### config.mk
export PLATFORM = ihp-sg13g2
export DESIGN_NAME = fifo_wr_arbiter
export DESIGN_NICKNAME = d
export VERILOG_FILES = /design/src/rtl/fifo_wr_arbiter.sv
export SDC_FILE = /design/constraint.sdc
export NUM_CORES = 1
export LEC_CHECK = 0
export ABC_AREA = 1
export BUFFER_PORTS_ARGS = -buffer_cell sg13g2_buf_1
export CAP_MARGIN = 20
export CORE_AREA = 18 18 211 214
export CTS_BUF_LIST = sg13g2_buf_8
export DETAILED_ROUTE_END_ITERATION = 8
export DIE_AREA = 0 0 229 232
export PLACE_DENSITY = 0.52
export SLEW_MARGIN = 10
export SYNTH_ARGS = -nofsm -noshare
export SYNTH_HDL_FRONTEND = slang
export SYNTH_SLANG_ARGS = --single-unit
### constraint.sdc
create_clock -name clk -period 2.5 [get_ports clk]
set_input_delay 0.125 -clock clk [delete_from_list [all_inputs] [get_ports clk]]
set_output_delay 0.125 -clock clk [all_outputs]
set_load 0.01 [all_outputs]
### src/rtl/fifo_wr_arbiter.sv
// Round-robin arbiter sharing one FIFO write port among N_REQ valid/ready producers.
// Each grant lasts up to MAX_BURST beats; writes are suppressed while the FIFO is full.
module fifo_wr_arbiter #(
   parameter int N_REQ     = 4,
   parameter int DATA_W    = 128,
   parameter int MAX_BURST = 4
) (
   input  logic                    clk,
   input  logic                    reset,
   input  logic [N_REQ-1:0]        req_valid,
   input  logic [N_REQ*DATA_W-1:0] req_data,
   output logic [N_REQ-1:0]        req_ready,
   output logic [N_REQ-1:0]        grant,
   input  logic                    fifo_full,
   output logic                    fifo_wren,
   output logic [DATA_W-1:0]       fifo_wrdata,
   output logic                    busy,
   output logic [15:0]             stall_cnt
);

   localparam int IDX_W = $clog2(N_REQ);
   localparam int BC_W  = $clog2(MAX_BURST + 1);

   typedef enum logic {IDLE, GRANT} state_t;

   state_t           state, state_nxt;
   logic [IDX_W-1:0] owner, owner_nxt;
   logic [IDX_W-1:0] rr_ptr, rr_nxt;
   logic [BC_W-1:0]  beat_cnt, beat_nxt;
   logic [IDX_W-1:0] pick;
   logic             owner_vld;
   logic             accept;
   logic             stall;

   // Walk downward so the candidate closest to rr_ptr is the last one written.
   always_comb begin
      logic [IDX_W:0] j;
      pick = '0;
      for (int k = N_REQ - 1; k >= 0; k--) begin
         j = {1'b0, rr_ptr} + (IDX_W+1)'(k);
         if (j >= (IDX_W+1)'(N_REQ)) j = j - (IDX_W+1)'(N_REQ);
         if (req_valid[j[IDX_W-1:0]]) pick = j[IDX_W-1:0];
      end
   end

   assign owner_vld = req_valid[owner];
   assign accept    = (state == GRANT) & owner_vld & ~fifo_full;
   assign stall     = (state == GRANT) & owner_vld & fifo_full;

   always_comb begin
      state_nxt = state;
      owner_nxt = owner;
      rr_nxt    = rr_ptr;
      beat_nxt  = beat_cnt;
      case (state)
         IDLE: begin
            if (|req_valid) begin
               owner_nxt = pick;
               beat_nxt  = '0;
               state_nxt = GRANT;
            end
         end
         GRANT: begin
            if (accept) beat_nxt = beat_cnt + 1'b1;
            if (!owner_vld || (accept && beat_cnt == BC_W'(MAX_BURST - 1))) begin
               state_nxt = IDLE;
               rr_nxt    = (owner == IDX_W'(N_REQ - 1)) ? '0 : owner + 1'b1;
            end
         end
         default: state_nxt = IDLE;
      endcase
   end

   always_ff @(posedge clk or negedge reset) begin
      if (!reset) begin
         state     <= IDLE;
         owner     <= '0;
         rr_ptr    <= '0;
         beat_cnt  <= '0;
         stall_cnt <= '0;
      end else begin
         state    <= state_nxt;
         owner    <= owner_nxt;
         rr_ptr   <= rr_nxt;
         beat_cnt <= beat_nxt;
         if (stall && stall_cnt != 16'hFFFF) stall_cnt <= stall_cnt + 16'd1;
      end
   end

   assign busy        = (state == GRANT);
   assign grant       = busy   ? (N_REQ'(1) << owner) : '0;
   assign req_ready   = accept ? (N_REQ'(1) << owner) : '0;
   assign fifo_wren   = accept;
   assign fifo_wrdata = accept ? req_data[int'(owner)*DATA_W +: DATA_W] : '0;

endmodule

Word-level counts from Yosys, hierarchy flattened --
Cells that the tools add are included.
Word-level totals: flip-flop bits (word level) 24, bits in latches 0, bits in writable memories 0, ROM bits 0, input bits 519, output and inout bits 154, memories kept 0
Cells by class: add/sub/neg operators 10, multiply operators 0, div/mod/pow operators 0, order comparisons 9, equal/unequal tests 5, shifts and indexed selects 2, multiplexer cells 28, bitwise gates (word level) 5, reduce and logical (&&, ||, !) cells 8
Operators with widths (number):
- $shiftx 512x10->128 | 1
- $mux 128 | 1
- $mux 2 | 9
- $add 16x1->16 const B | 1
- $ne 16x16->1 const B | 1
- $lt 2x3->1 const B | 5
- $bmux 1 s2 | 5
- $ge 3x3->1 const B | 3
- $mux 4 | 2
- $sub 2x1->2 const B | 4
- $mux 1 | 7
- $add 2x2->3 const B | 2
- $mux 3 | 2
- $pmux 3 s2 | 1
- $reduce_and 2->1 | 3
- $reduce_or 4->1 | 1
- $shl 1x2->4 const A | 1
- $add 2x1->3 const B | 1
- $add 3x1->3 const B | 1
- $and 1x1->1 | 3
- $eq 3x2->1 const B | 1
- $ge 2x3->1 const B | 1
- $add 2x1->2 const B | 1
- $eq 2x2->1 const B | 1
- other kinds (7) | 9

Depth between registers and ports, before layout --
Gate-level depths: netlist of the first run.
word-level depth 9, depth in mapped cells 12

Worst setup path after synthesis of the first run --
OpenSTA, ideal clock, no wires.
path type reg2reg, from reg stall_cnt[0], to reg stall_cnt[5], setup time 0.124 ns, arrival 1.232 ns, setup slack 1.143 ns, cell stages (with the launch flop) 12, buffers on the path 1, period minus slack after synthesis 1.357 ns, cells stage by stage dfrbpq_1 > nand2_2 > nor3_2 > nand3_1 > nor3_2 > nand3_1 > nor2_1 > nand2_2 > nand2_2 > buf_8 > nor2_1 > xor2_1
On the way: cells in the longest elaborated chain, start to end 2, elaborated cells between the ends (all ways) 3
RTL lines:
- start, declared | RTL line 18 | output logic [15:0] stall_cnt
- start signal, assigned | RTL line 86 | if (stall && stall_cnt != 16'hFFFF) stall_cnt <= stall_cnt + 16'd1;
- parallel branches: the longest is 2 deep, another holds $add 16x1->16
Several ways; the timed one is not identified. A chain may end at the register's enable or synchronous reset.

Worst setup path in the final report of the first run --
from reg owner[0], to out fifo_wrdata[8]
On the way: cells in the longest elaborated chain, start to end 5, elaborated cells between the ends (all ways) 6
RTL lines:
- start, declared | RTL line 27 | logic [IDX_W-1:0] owner, owner_nxt;
- start signal, assigned | RTL line 83 | owner <= owner_nxt;
- parallel branches: the longest is 4 deep, another holds $shiftx 512x10->128
- $mux 128 * | RTL line 94 | assign fifo_wrdata = accept ? req_data[int'(owner)*DATA_W +: DATA_W] : '0;
- end, declared | RTL line 16 | output logic [DATA_W-1:0] fifo_wrdata,
Every way passes the cells marked *. The select of a mux whose other input is x is not followed.

==> results.json, run 1 <==
{
  "via_per_inst": 6.23,
  "yosysChipArea_um2": 6920,
  "dieArea_um2": 53100,
  "routed-via-count": 8398,
  "ys_ff_latch": 24,
  "cap_violations": 0,
  "min_period_ns": 2.08,
  "min_path_type": "in -> reg",
  "crit_required_ns": 2.38,
  "route.detailed.drc": 0,
  "grt-ovfl-total": 0,
  "grt_use_total_pct": 11.9,
  "drt_iter0_markers": 557,
  "p_leak_nw": 1580,
  "seq_area_um2": 1180,
  "antenna_cells": 0,
  "fp-row-count": 51,
  "place_congestion": 0.626,
  "ir_worst_vdd_mv": 5.41,
  "wl_per_cell_um": 38.5,
  "cts_tree": "built",
  "ctsHtreeMaxLevel": 2,
  "dpl_cell_area_um2": 12100,
  "tap_cells": 0,
  "syn-cell-area_um2": 6930,
  "ys_warn_count": 1,
  "finClkSkew_ns": 0.00200,
  "metal2_usage_pct": 27.8,
  "drt_wl_total_mm": 52.0,
  "area_growth_pct": 76.5,
  "drive_gt1_share_pct": 1.41,
  "cts_resized": 0,
  "root_buffer": "buf_8",
  "final_cell_mix": "buf_1, a22oi_1, a21oi_1, nor2_1, inv_1",
  "post-route-period-util_pct": 83.4,
  "start_kind": "flip-flop",
  "hold_buffers": 0,
  "drt_pre_antenna_iters": 4,
  "worst_pin_slew_ns": 0.271,
  "synthCells": 628,
  "cts_buffer_depth": 2,
  "layout_commonest_cell": "buf_1",
  "grt_pass1_vias": 8239,
  "postCtsSetupBuffers": 0,
  "start_util_pct": 18.7,
  "crit_type": "reg -> out",
  "yosysUniqueCellTypes": 23,
  "rsz0062_at_grt": "no",
  "die_height_um": 232,
  "n_fill_cell": 2636,
  "multiInputGateArea_um2": 5030,
  "syn_area_per_cell_um2": 11.0,
  "synth-seq-area-share_pct": 17.0,
  "critPathArrivalTime_ns": 1.96,
  "coreArea_um2": 37100,
  "io_pins": 673,
  "clkSinkCount": 24,
  "endpoint_kind": "primary output",
  "layout.nets": 1869,
  "antenna_found_initial": 0,
  "grt_max_degree": 9,
  "finalSetupTns_ns": 0,
  "clk_latency_ns": 0.14,
  "cp_slowest_cell": "dfrbpq_1",
  "dp_hpwl_mm": 47.2,
  "crit_chain": "nand2_1 > inv_1 > a22oi_1 > nand2b_1 > inv_1 > nor3_2 > inv_1 > buf_1 > buf_1 > a21oi_1 > buf_1",
  "powerDensity_nw_per_um2": 318,
  "ant_nets": 0,
  "grt_pass1_wl_mm": 69.9,
  "cts.clk_slew.worst_paths_ns": 0.03,
  "hold_violations": 0,
  "maxSlewViolCount": 0,
  "grt.metal4_usage_pct": 0.622,
  "final_cell_area_um2": 12200,
  "worstPathMaxFanout": 8,
  "busiest_layer": "Metal2",
  "max_freq_mhz": 480,
  "max-slew-margin-rel_pct": 89.2,
  "synthesis.nets": 1147,
  "setup_viol": 0,
  "cpPeakStageDelay_ns": 0.23,
  "grtUsagemetal3_pct": 20.0,
  "die_w_um": 229,
  "io_buffers": 672,
  "cts_buffers": 5,
  "status": "completed",
  "drv_fanout": 0
}
-- layout make-up --
| class | count | area share [%] |
|---|---|---|
| Clock buffer | 5 | 0.965 |
| Inverter | 28 | 1.25 |
| Multi-Input combinational cell | 503 | 41.2 |
| Sequential cell | 24 | 9.62 |
| Timing Repair Buffer | 788 | 47.0 |
-- critical path: cells and delay by family, from the launching register on --
| family | cells | cell delay, ns |
|---|---|---|
| flops | 1 | 0.23 |
| compound gates | 2 | 0.26 |
| simple gates | 3 | 0.34 |
| buf+inv | 6 | 0.99 |
-- cell usage after synthesis, drive strengths merged --
cell type	n	share of area, %
a22oi	258	40
nand2b	4	0.52
nor2	32	3.4
nor3	6	1.2
xnor2	8	1.7
dfrbpq	24	17
nand2	23	2.6
o21ai	17	2.2
xor2	1	0.21
nand4	1	0.16
a21o	1	0.18
nand3	6	0.79
nor2b	6	0.79
nor4	1	0.16
inv	28	2.2
buf	73	8.1
a21oi	138	18
nand3b	1	0.18
-- path summary, 6_finish.rpt --
check                                  start             end  slack (ns)  cells after the start
worst min-delay path               fifo_full     beat_cnt[2]        0.27                      4
worst min register to register  stall_cnt[5]    stall_cnt[5]        0.29                      1
max in group asynchronous              reset       rr_ptr[1]        1.66                      3
min in group asynchronous              reset    stall_cnt[1]        0.28                      1
worst max register to register  stall_cnt[0]    stall_cnt[5]        0.84                     11
worst max-delay path                owner[0]  fifo_wrdata[8]        0.42                     11
-- logic make-up after synthesis --
logic type | share of synthesized area (%)
xor+xnor | 1.89
compound gates | 61.0
flops | 17.0
simple gates | 9.79
buf+inv | 10.3
-- sequential cells by signal (all words and copies together) (netlist names) --
signal     count
owner          2
rr_ptr         2
busy           1
stall_cnt     16
beat_cnt       3
-- power by group --
part,internal (mW),switching (mW)
Sequential,0.648,0.0600
Combinational,1.02,1.92
Clock,0.147,0.0934
-- through the flow --
step	power, mW	hold WS, ns	utilization [%]	std cells	worst slack (ns)
global placement	3.62	0.288	32.6	1343	0.645
detailed placement	3.62	0.286	32.6	1343	0.552
finish	3.89	0.274	32.9	1348	0.416
floorplan	2.43	0.222	-	628	1.14
CTS	3.87	0.272	32.9	1348	0.383
global route	4.23	0.294	32.9	1348	0.178
-- layer usage --
layer	vias up	wire [um]
Metal2	4070	24200
Metal5	-	88
Metal1	3950	-
Metal3	372	24700
Metal4	6	2990
(Power assumes the default switching activity.)
==> inputs of run 2 (changes only) <==
CORE_AREA = 18 18 212 215   (was 18 18 211 214)
DIE_AREA = 0 0 230 233   (was 0 0 229 232)
PLACE_DENSITY = 0.53   (was 0.52)
clock period = 1.8 ns   (was 2.5 ns; I/O delays follow)
==> run 2 against run 1 <==
Against the previous run: register-to-register slack worse by 0.64 ns; sequential share of layout area shrank 0.14 points; clock power is 35% higher; largest power group unchanged; flip-flop and latch count did not move; core utilization up 0.34 points; combinational power up 45%; largest cell class unchanged; critical path depth fell by 3.
==> results.json, run 2 (synthesis gave the netlist of run 1 again) <==
{
  "grt_pass1_wl_mm": 68.1,
  "io_pins": 673,
  "cts_tree": "built",
  "critPathArrivalTime_ns": 1.59,
  "cpPeakStageDelay_ns": 0.23,
  "post-route-util_pct": 33.3,
  "max_freq_mhz": 596,
  "crit_family": "buffers and inverters",
  "finClkSkew_ns": 0.00275,
  "route.detailed.drc": 0,
  "power.switching_mw": 2.90,
  "area_growth_pct": 79.2,
  "layout_commonest_cell": "buf_1",
  "antenna_cells": 0,
  "p_sw_share_pct": 52.2,
  "coreArea_um2": 37300,
  "die_w_um": 230,
  "drt_pre_antenna_iters": 5,
  "dieArea_um2": 53600,
  "ant_nets": 0,
  "endpoint_kind": "primary output",
  "ir_worst_vdd_mv": 8.62,
  "layout.nets": 1878,
  "start_util_pct": 18.6,
  "fp-row-count": 51,
  "final_cell_mix": "buf_1, a22oi_1, a21oi_1, nor2_1, buf_2",
  "setup_viol": 0,
  "die_height_um": 233,
  "status": "completed",
  "crit_buf_inv": 5,
  "grt_use_total_pct": 11.4,
  "crit_required_ns": 1.71,
  "p_leak_nw": 1580,
  "start_kind": "flip-flop",
  "drv_fanout": 0,
  "tap_cells": 0,
  "grt-ovfl-total": 0,
  "root_buffer": "buf_8",
  "cap_violations": 0,
  "grt_max_degree": 9,
  "clkSinkCount": 24,
  "final_cell_area_um2": 12400,
  "dpl_cell_area_um2": 12200,
  "cts_buffer_depth": 2,
  "pwr-share-seq_pct": 17.6,
  "place_congestion": 0.640,
  "drt_wl_total_mm": 50.8,
  "crit_chain": "nor2_2 > buf_2 > buf_1 > buf_1 > buf_1 > a22oi_1 > a21oi_1 > buf_1",
  "routed-via-count": 8302,
  "grt_pass1_vias": 8268,
  "worst_pin_slew_ns": 0.230,
  "antenna_found_initial": 0,
  "ctsHtreeMaxLevel": 2,
  "max-slew-margin-rel_pct": 90.8,
  "crit_type": "reg -> out",
  "min_path_type": "in -> async",
  "top_regs": "stall_cnt: 16 flops, beat_cnt: 3 flops",
  "io_buffers": 672,
  "dp_hpwl_mm": 45.9,
  "drive_gt1_share_pct": 3.83,
  "cts.clk_slew.worst_paths_ns": 0.03,
  "clk_latency_ns": 0.14,
  "pwr-share-comb_pct": 76.5,
  "cts_buffers": 5,
  "hold_violations": 0,
  "cp_slowest_cell": "dfrbpq_1",
  "critPathMostFrequentCell": "buf_1",
  "drt_iter0_markers": 538,
  "maxSlewViolCount": 0,
  "min_period_ns": 1.68,
  "regMostFlops": "stall_cnt",
  "p_int_mw": 2.65,
  "largest_reg_flops": 16,
  "p_clk_share_pct": 5.9,
  "hold_buffers": 0,
  "post-route-period-util_pct": 93.2,
  "worstPathMaxFanout": 8,
  "powerDensity_nw_per_um2": 448,
  "wl_per_cell_um": 37.4,
  "via_per_inst": 6.12
}
run 2: path summary, 6_finish.rpt:
path | endpoint | cells past startpoint | start | slack, ns
worst max-delay path | fifo_wrdata[79] | 8 | owner[0] | 0.12
worst min-delay path | stall_cnt[13] | 1 | reset | 0.28
worst max register to register | stall_cnt[5] | 11 | stall_cnt[0] | 0.20
worst min register to register | stall_cnt[5] | 1 | stall_cnt[5] | 0.28
max in group asynchronous | rr_ptr[0] | 2 | reset | 1.22
min in group clk | stall_cnt[5] | 1 | stall_cnt[5] | 0.28
run 2: what timing repair did:
action | 4_1_cts | 5_1_grt
resized for setup | 1 | 21
setup buffers | 0 | 4
endpoints found under the setup margin | 19 | 106
pin swaps | 0 | 2
run 2: stage by stage:
| step | setup slack (ns) | hold slack (ns) | instances | TNS [ns] | power, mW |
|---|---|---|---|---|---|
| 3_5_place_dp | 0.0863 | 0.282 | 1348 | 0 | 5.13 |
| 6_report | 0.122 | 0.283 | 1357 | 0 | 5.56 |
| 3_3_place_gp | 0.0984 | 0.286 | 1348 | 0 | 5.13 |
| 2_1_floorplan | 0.443 | 0.187 | 628 | 0 | 3.37 |
| 5_1_grt | -0.0193 | 0.302 | 1357 | -0.127 | 6.03 |
| 4_1_cts | 0.00394 | 0.228 | 1353 | 0 | 5.47 |
run 2: final cells by class:
class,count,area [um2]
Clock buffer,5,118
Multi-Input combinational cell,503,5050
Timing Repair Buffer,797,5910
Inverter,28,152
Fill cell,2669,24900
Sequential cell,24,1180
run 2: per-layer routing:
| layer | track usage (%) | wire length (um) | part of all wire, % | vias up |
|---|---|---|---|---|
| Metal1 | - | - | - | 3970 |
| Metal2 | 26.1 | 23800 | 47 | 3950 |
| Metal3 | 19.5 | 24100 | 47 | 376 |
| Metal4 | 0.575 | 2840 | 5.6 | 6 |
| Metal5 | 0 | 35 | 0.069 | - |
run 2: power groups by stage:
stage                     Clock [mW]  Combinational, mW  Sequential (mW)
after global placement             0               4.15            0.978
after floorplan                    0               2.40            0.974
final                          0.327               4.25            0.980
after CTS                      0.335               4.16            0.975
after detailed placement           0               4.15            0.981
after global routing           0.355               4.69            0.989
==> inputs of run 3 (changes only) <==
CORE_AREA = 22 22 210 213   (was 18 18 212 215)
DIE_AREA = 0 0 232 235   (was 0 0 230 233)
PLACE_DENSITY = 0.56   (was 0.53)
==> run 3 against run 2 <==
Against the previous run: cell area hardly changed; core utilization rose by 1.7 points; sequential share of layout area about the same; critical path type unchanged; largest power group unchanged.
==> results.json, run 3 (synthesis gave the netlist of run 1 again) <==
{
  "status": "completed",
  "clk_latency_ns": 0.14,
  "drv_fanout": 0,
  "grt-ovfl-total": 0,
  "seq_area_um2": 1180,
  "pwr-share-seq_pct": 17.8,
  "root_buffer": "buf_8",
  "setup_viol": 0,
  "routed-via-count": 8418,
  "cts_buffers": 5,
  "ir_worst_vdd_mv": 5.50,
  "whs_ns": 0.234,
  "finClkSkew_ns": 0.00197,
  "top_regs": "stall_cnt: 16 flops, beat_cnt: 3 flops",
  "p_int_mw": 2.63,
  "via_per_inst": 6.18,
  "cts.clk_slew.worst_paths_ns": 0.03,
  "reg2regPathDepth": 11,
  "ant_nets": 0,
  "drt_wl_total_mm": 51.8,
  "grt_use_total_pct": 12.0,
  "start_util_pct": 19.5,
  "final_cell_mix": "buf_1, a22oi_1, a21oi_1, nor2_1, inv_1",
  "crit_required_ns": 1.71,
  "layout_commonest_cell": "buf_1",
  "cap_violations": 0,
  "hold_buffers": 0,
  "wl_per_cell_um": 38.0,
  "crit_chain": "nand2_2 > o21ai_1 > nand2b_1 > inv_1 > nor3_2 > inv_1 > buf_4 > buf_2 > buf_1 > a21oi_1 > buf_1",
  "post-route-util_pct": 35.0,
  "cp_slowest_cell": "dfrbpq_1",
  "pwr-share-comb_pct": 76.2,
  "p_sw_share_pct": 52.5,
  "dp_hpwl_mm": 46.8,
  "crit_buf_inv": 6,
  "crit_type": "reg -> out",
  "io_buffers": 672,
  "ctsHtreeMaxLevel": 2,
  "critPathArrivalTime_ns": 1.59,
  "antenna_cells": 0,
  "power.switching_mw": 2.91,
  "regMostFlops": "stall_cnt",
  "maxSlewViolCount": 0,
  "place_congestion": 0.731,
  "cts_buffer_depth": 2,
  "drt_pre_antenna_iters": 4,
  "route.detailed.drc": 0,
  "grt_pass1_wl_mm": 71.8,
  "fp-row-count": 50,
  "coreArea_um2": 35500,
  "die_w_um": 232,
  "cpPeakStageDelay_ns": 0.25,
  "min_path_type": "in -> async",
  "dieArea_um2": 54500,
  "worstPathMaxFanout": 6,
  "hold_violations": 0,
  "min_period_ns": 1.68,
  "io_pins": 673,
  "max_freq_mhz": 597,
  "cp.depth": 11,
  "final_cell_count_no_fill": 1363,
  "post-route-period-util_pct": 93.1,
  "multiInputGateArea_um2": 5040,
  "finalSetupTns_ns": 0,
  "fin_ws_ns": 0.124,
  "crit_family": "buffers and inverters",
  "grt_pass1_vias": 8257,
  "drive_gt1_share_pct": 3.01,
  "place_inst": 1351,
  "clkSinkCount": 24,
  "layout.nets": 1884,
  "antenna_found_initial": 0,
  "worst_pin_slew_ns": 0.235,
  "tap_cells": 0,
  "p_clk_share_pct": 6.0,
  "endpoint_kind": "primary output",
  "p_leak_nw": 1470,
  "largest_reg_flops": 16,
  "n_fill_cell": 2521,
  "drt_iter0_markers": 725,
  "die_height_um": 235,
  "start_kind": "flip-flop",
  "area_growth_pct": 79.3,
  "max-slew-margin-rel_pct": 90.6,
  "grt_max_degree": 9,
  "powerDensity_nw_per_um2": 446,
  "cts_tree": "built",
  "pre_cts_slack_ns": 0.148
}
[run 3: power by group through the flow]
| stage | Clock (mW) | Sequential, mW | Combinational, mW |
|---|---|---|---|
| 2_1_floorplan | 0 | 0.974 | 2.40 |
| 3_3_place_gp | 0 | 0.983 | 4.14 |
| 3_5_place_dp | 0 | 0.988 | 4.12 |
| 4_1_cts | 0.339 | 0.982 | 4.14 |
| 5_1_grt | 0.364 | 1.00 | 4.68 |
| 6_report | 0.335 | 0.986 | 4.22 |
[run 3: path summary, 6_finish.rpt]
kind	to	slack (ns)	from
worst max-delay path	fifo_wrdata[15]	0.12	owner[0]
worst min-delay path	stall_cnt[10]	0.23	reset
worst max register to register	stall_cnt[5]	0.22	stall_cnt[0]
worst min register to register	stall_cnt[5]	0.28	stall_cnt[5]
max in group asynchronous	rr_ptr[0]	1.27	reset
min in group clk	stall_cnt[5]	0.28	stall_cnt[5]
[run 3: repair_timing]
| action | 4_1_cts | 5_1_grt |
|---|---|---|
| setup endpoints to repair | 0 | 108 |
| gates resized for setup | 0 | 16 |
| setup buffers | 0 | 7 |
[run 3: cell type report]
| class | count | share of cell area, % |
|---|---|---|
| clock buffer | 5 | 0.950 |
| inverter | 28 | 1.23 |
| multi-input combinational | 503 | 40.6 |
| sequential | 24 | 9.47 |
| timing repair buffer | 803 | 47.8 |
[run 3: metrics by stage]
| step | total power [mW] | area (um2) |
|---|---|---|
| 6_report | 5.54 | 12400 |
| 5_1_grt | 6.04 | 12400 |
| 4_1_cts | 5.46 | 12300 |
| 3_5_place_dp | 5.11 | 12200 |
| 3_3_place_gp | 5.12 | 12200 |
| 2_1_floorplan | 3.37 | 6930 |
[run 3: per-layer routing]
layer | vias to the layer above | routed length, um | global-route usage, %
Metal1 | 3984 | - | -
Metal2 | 4071 | 25100 | 29.0
Metal3 | 357 | 24200 | 19.8
Metal4 | 6 | 2420 | 0.399
Metal5 | - | 64 | 0.0568
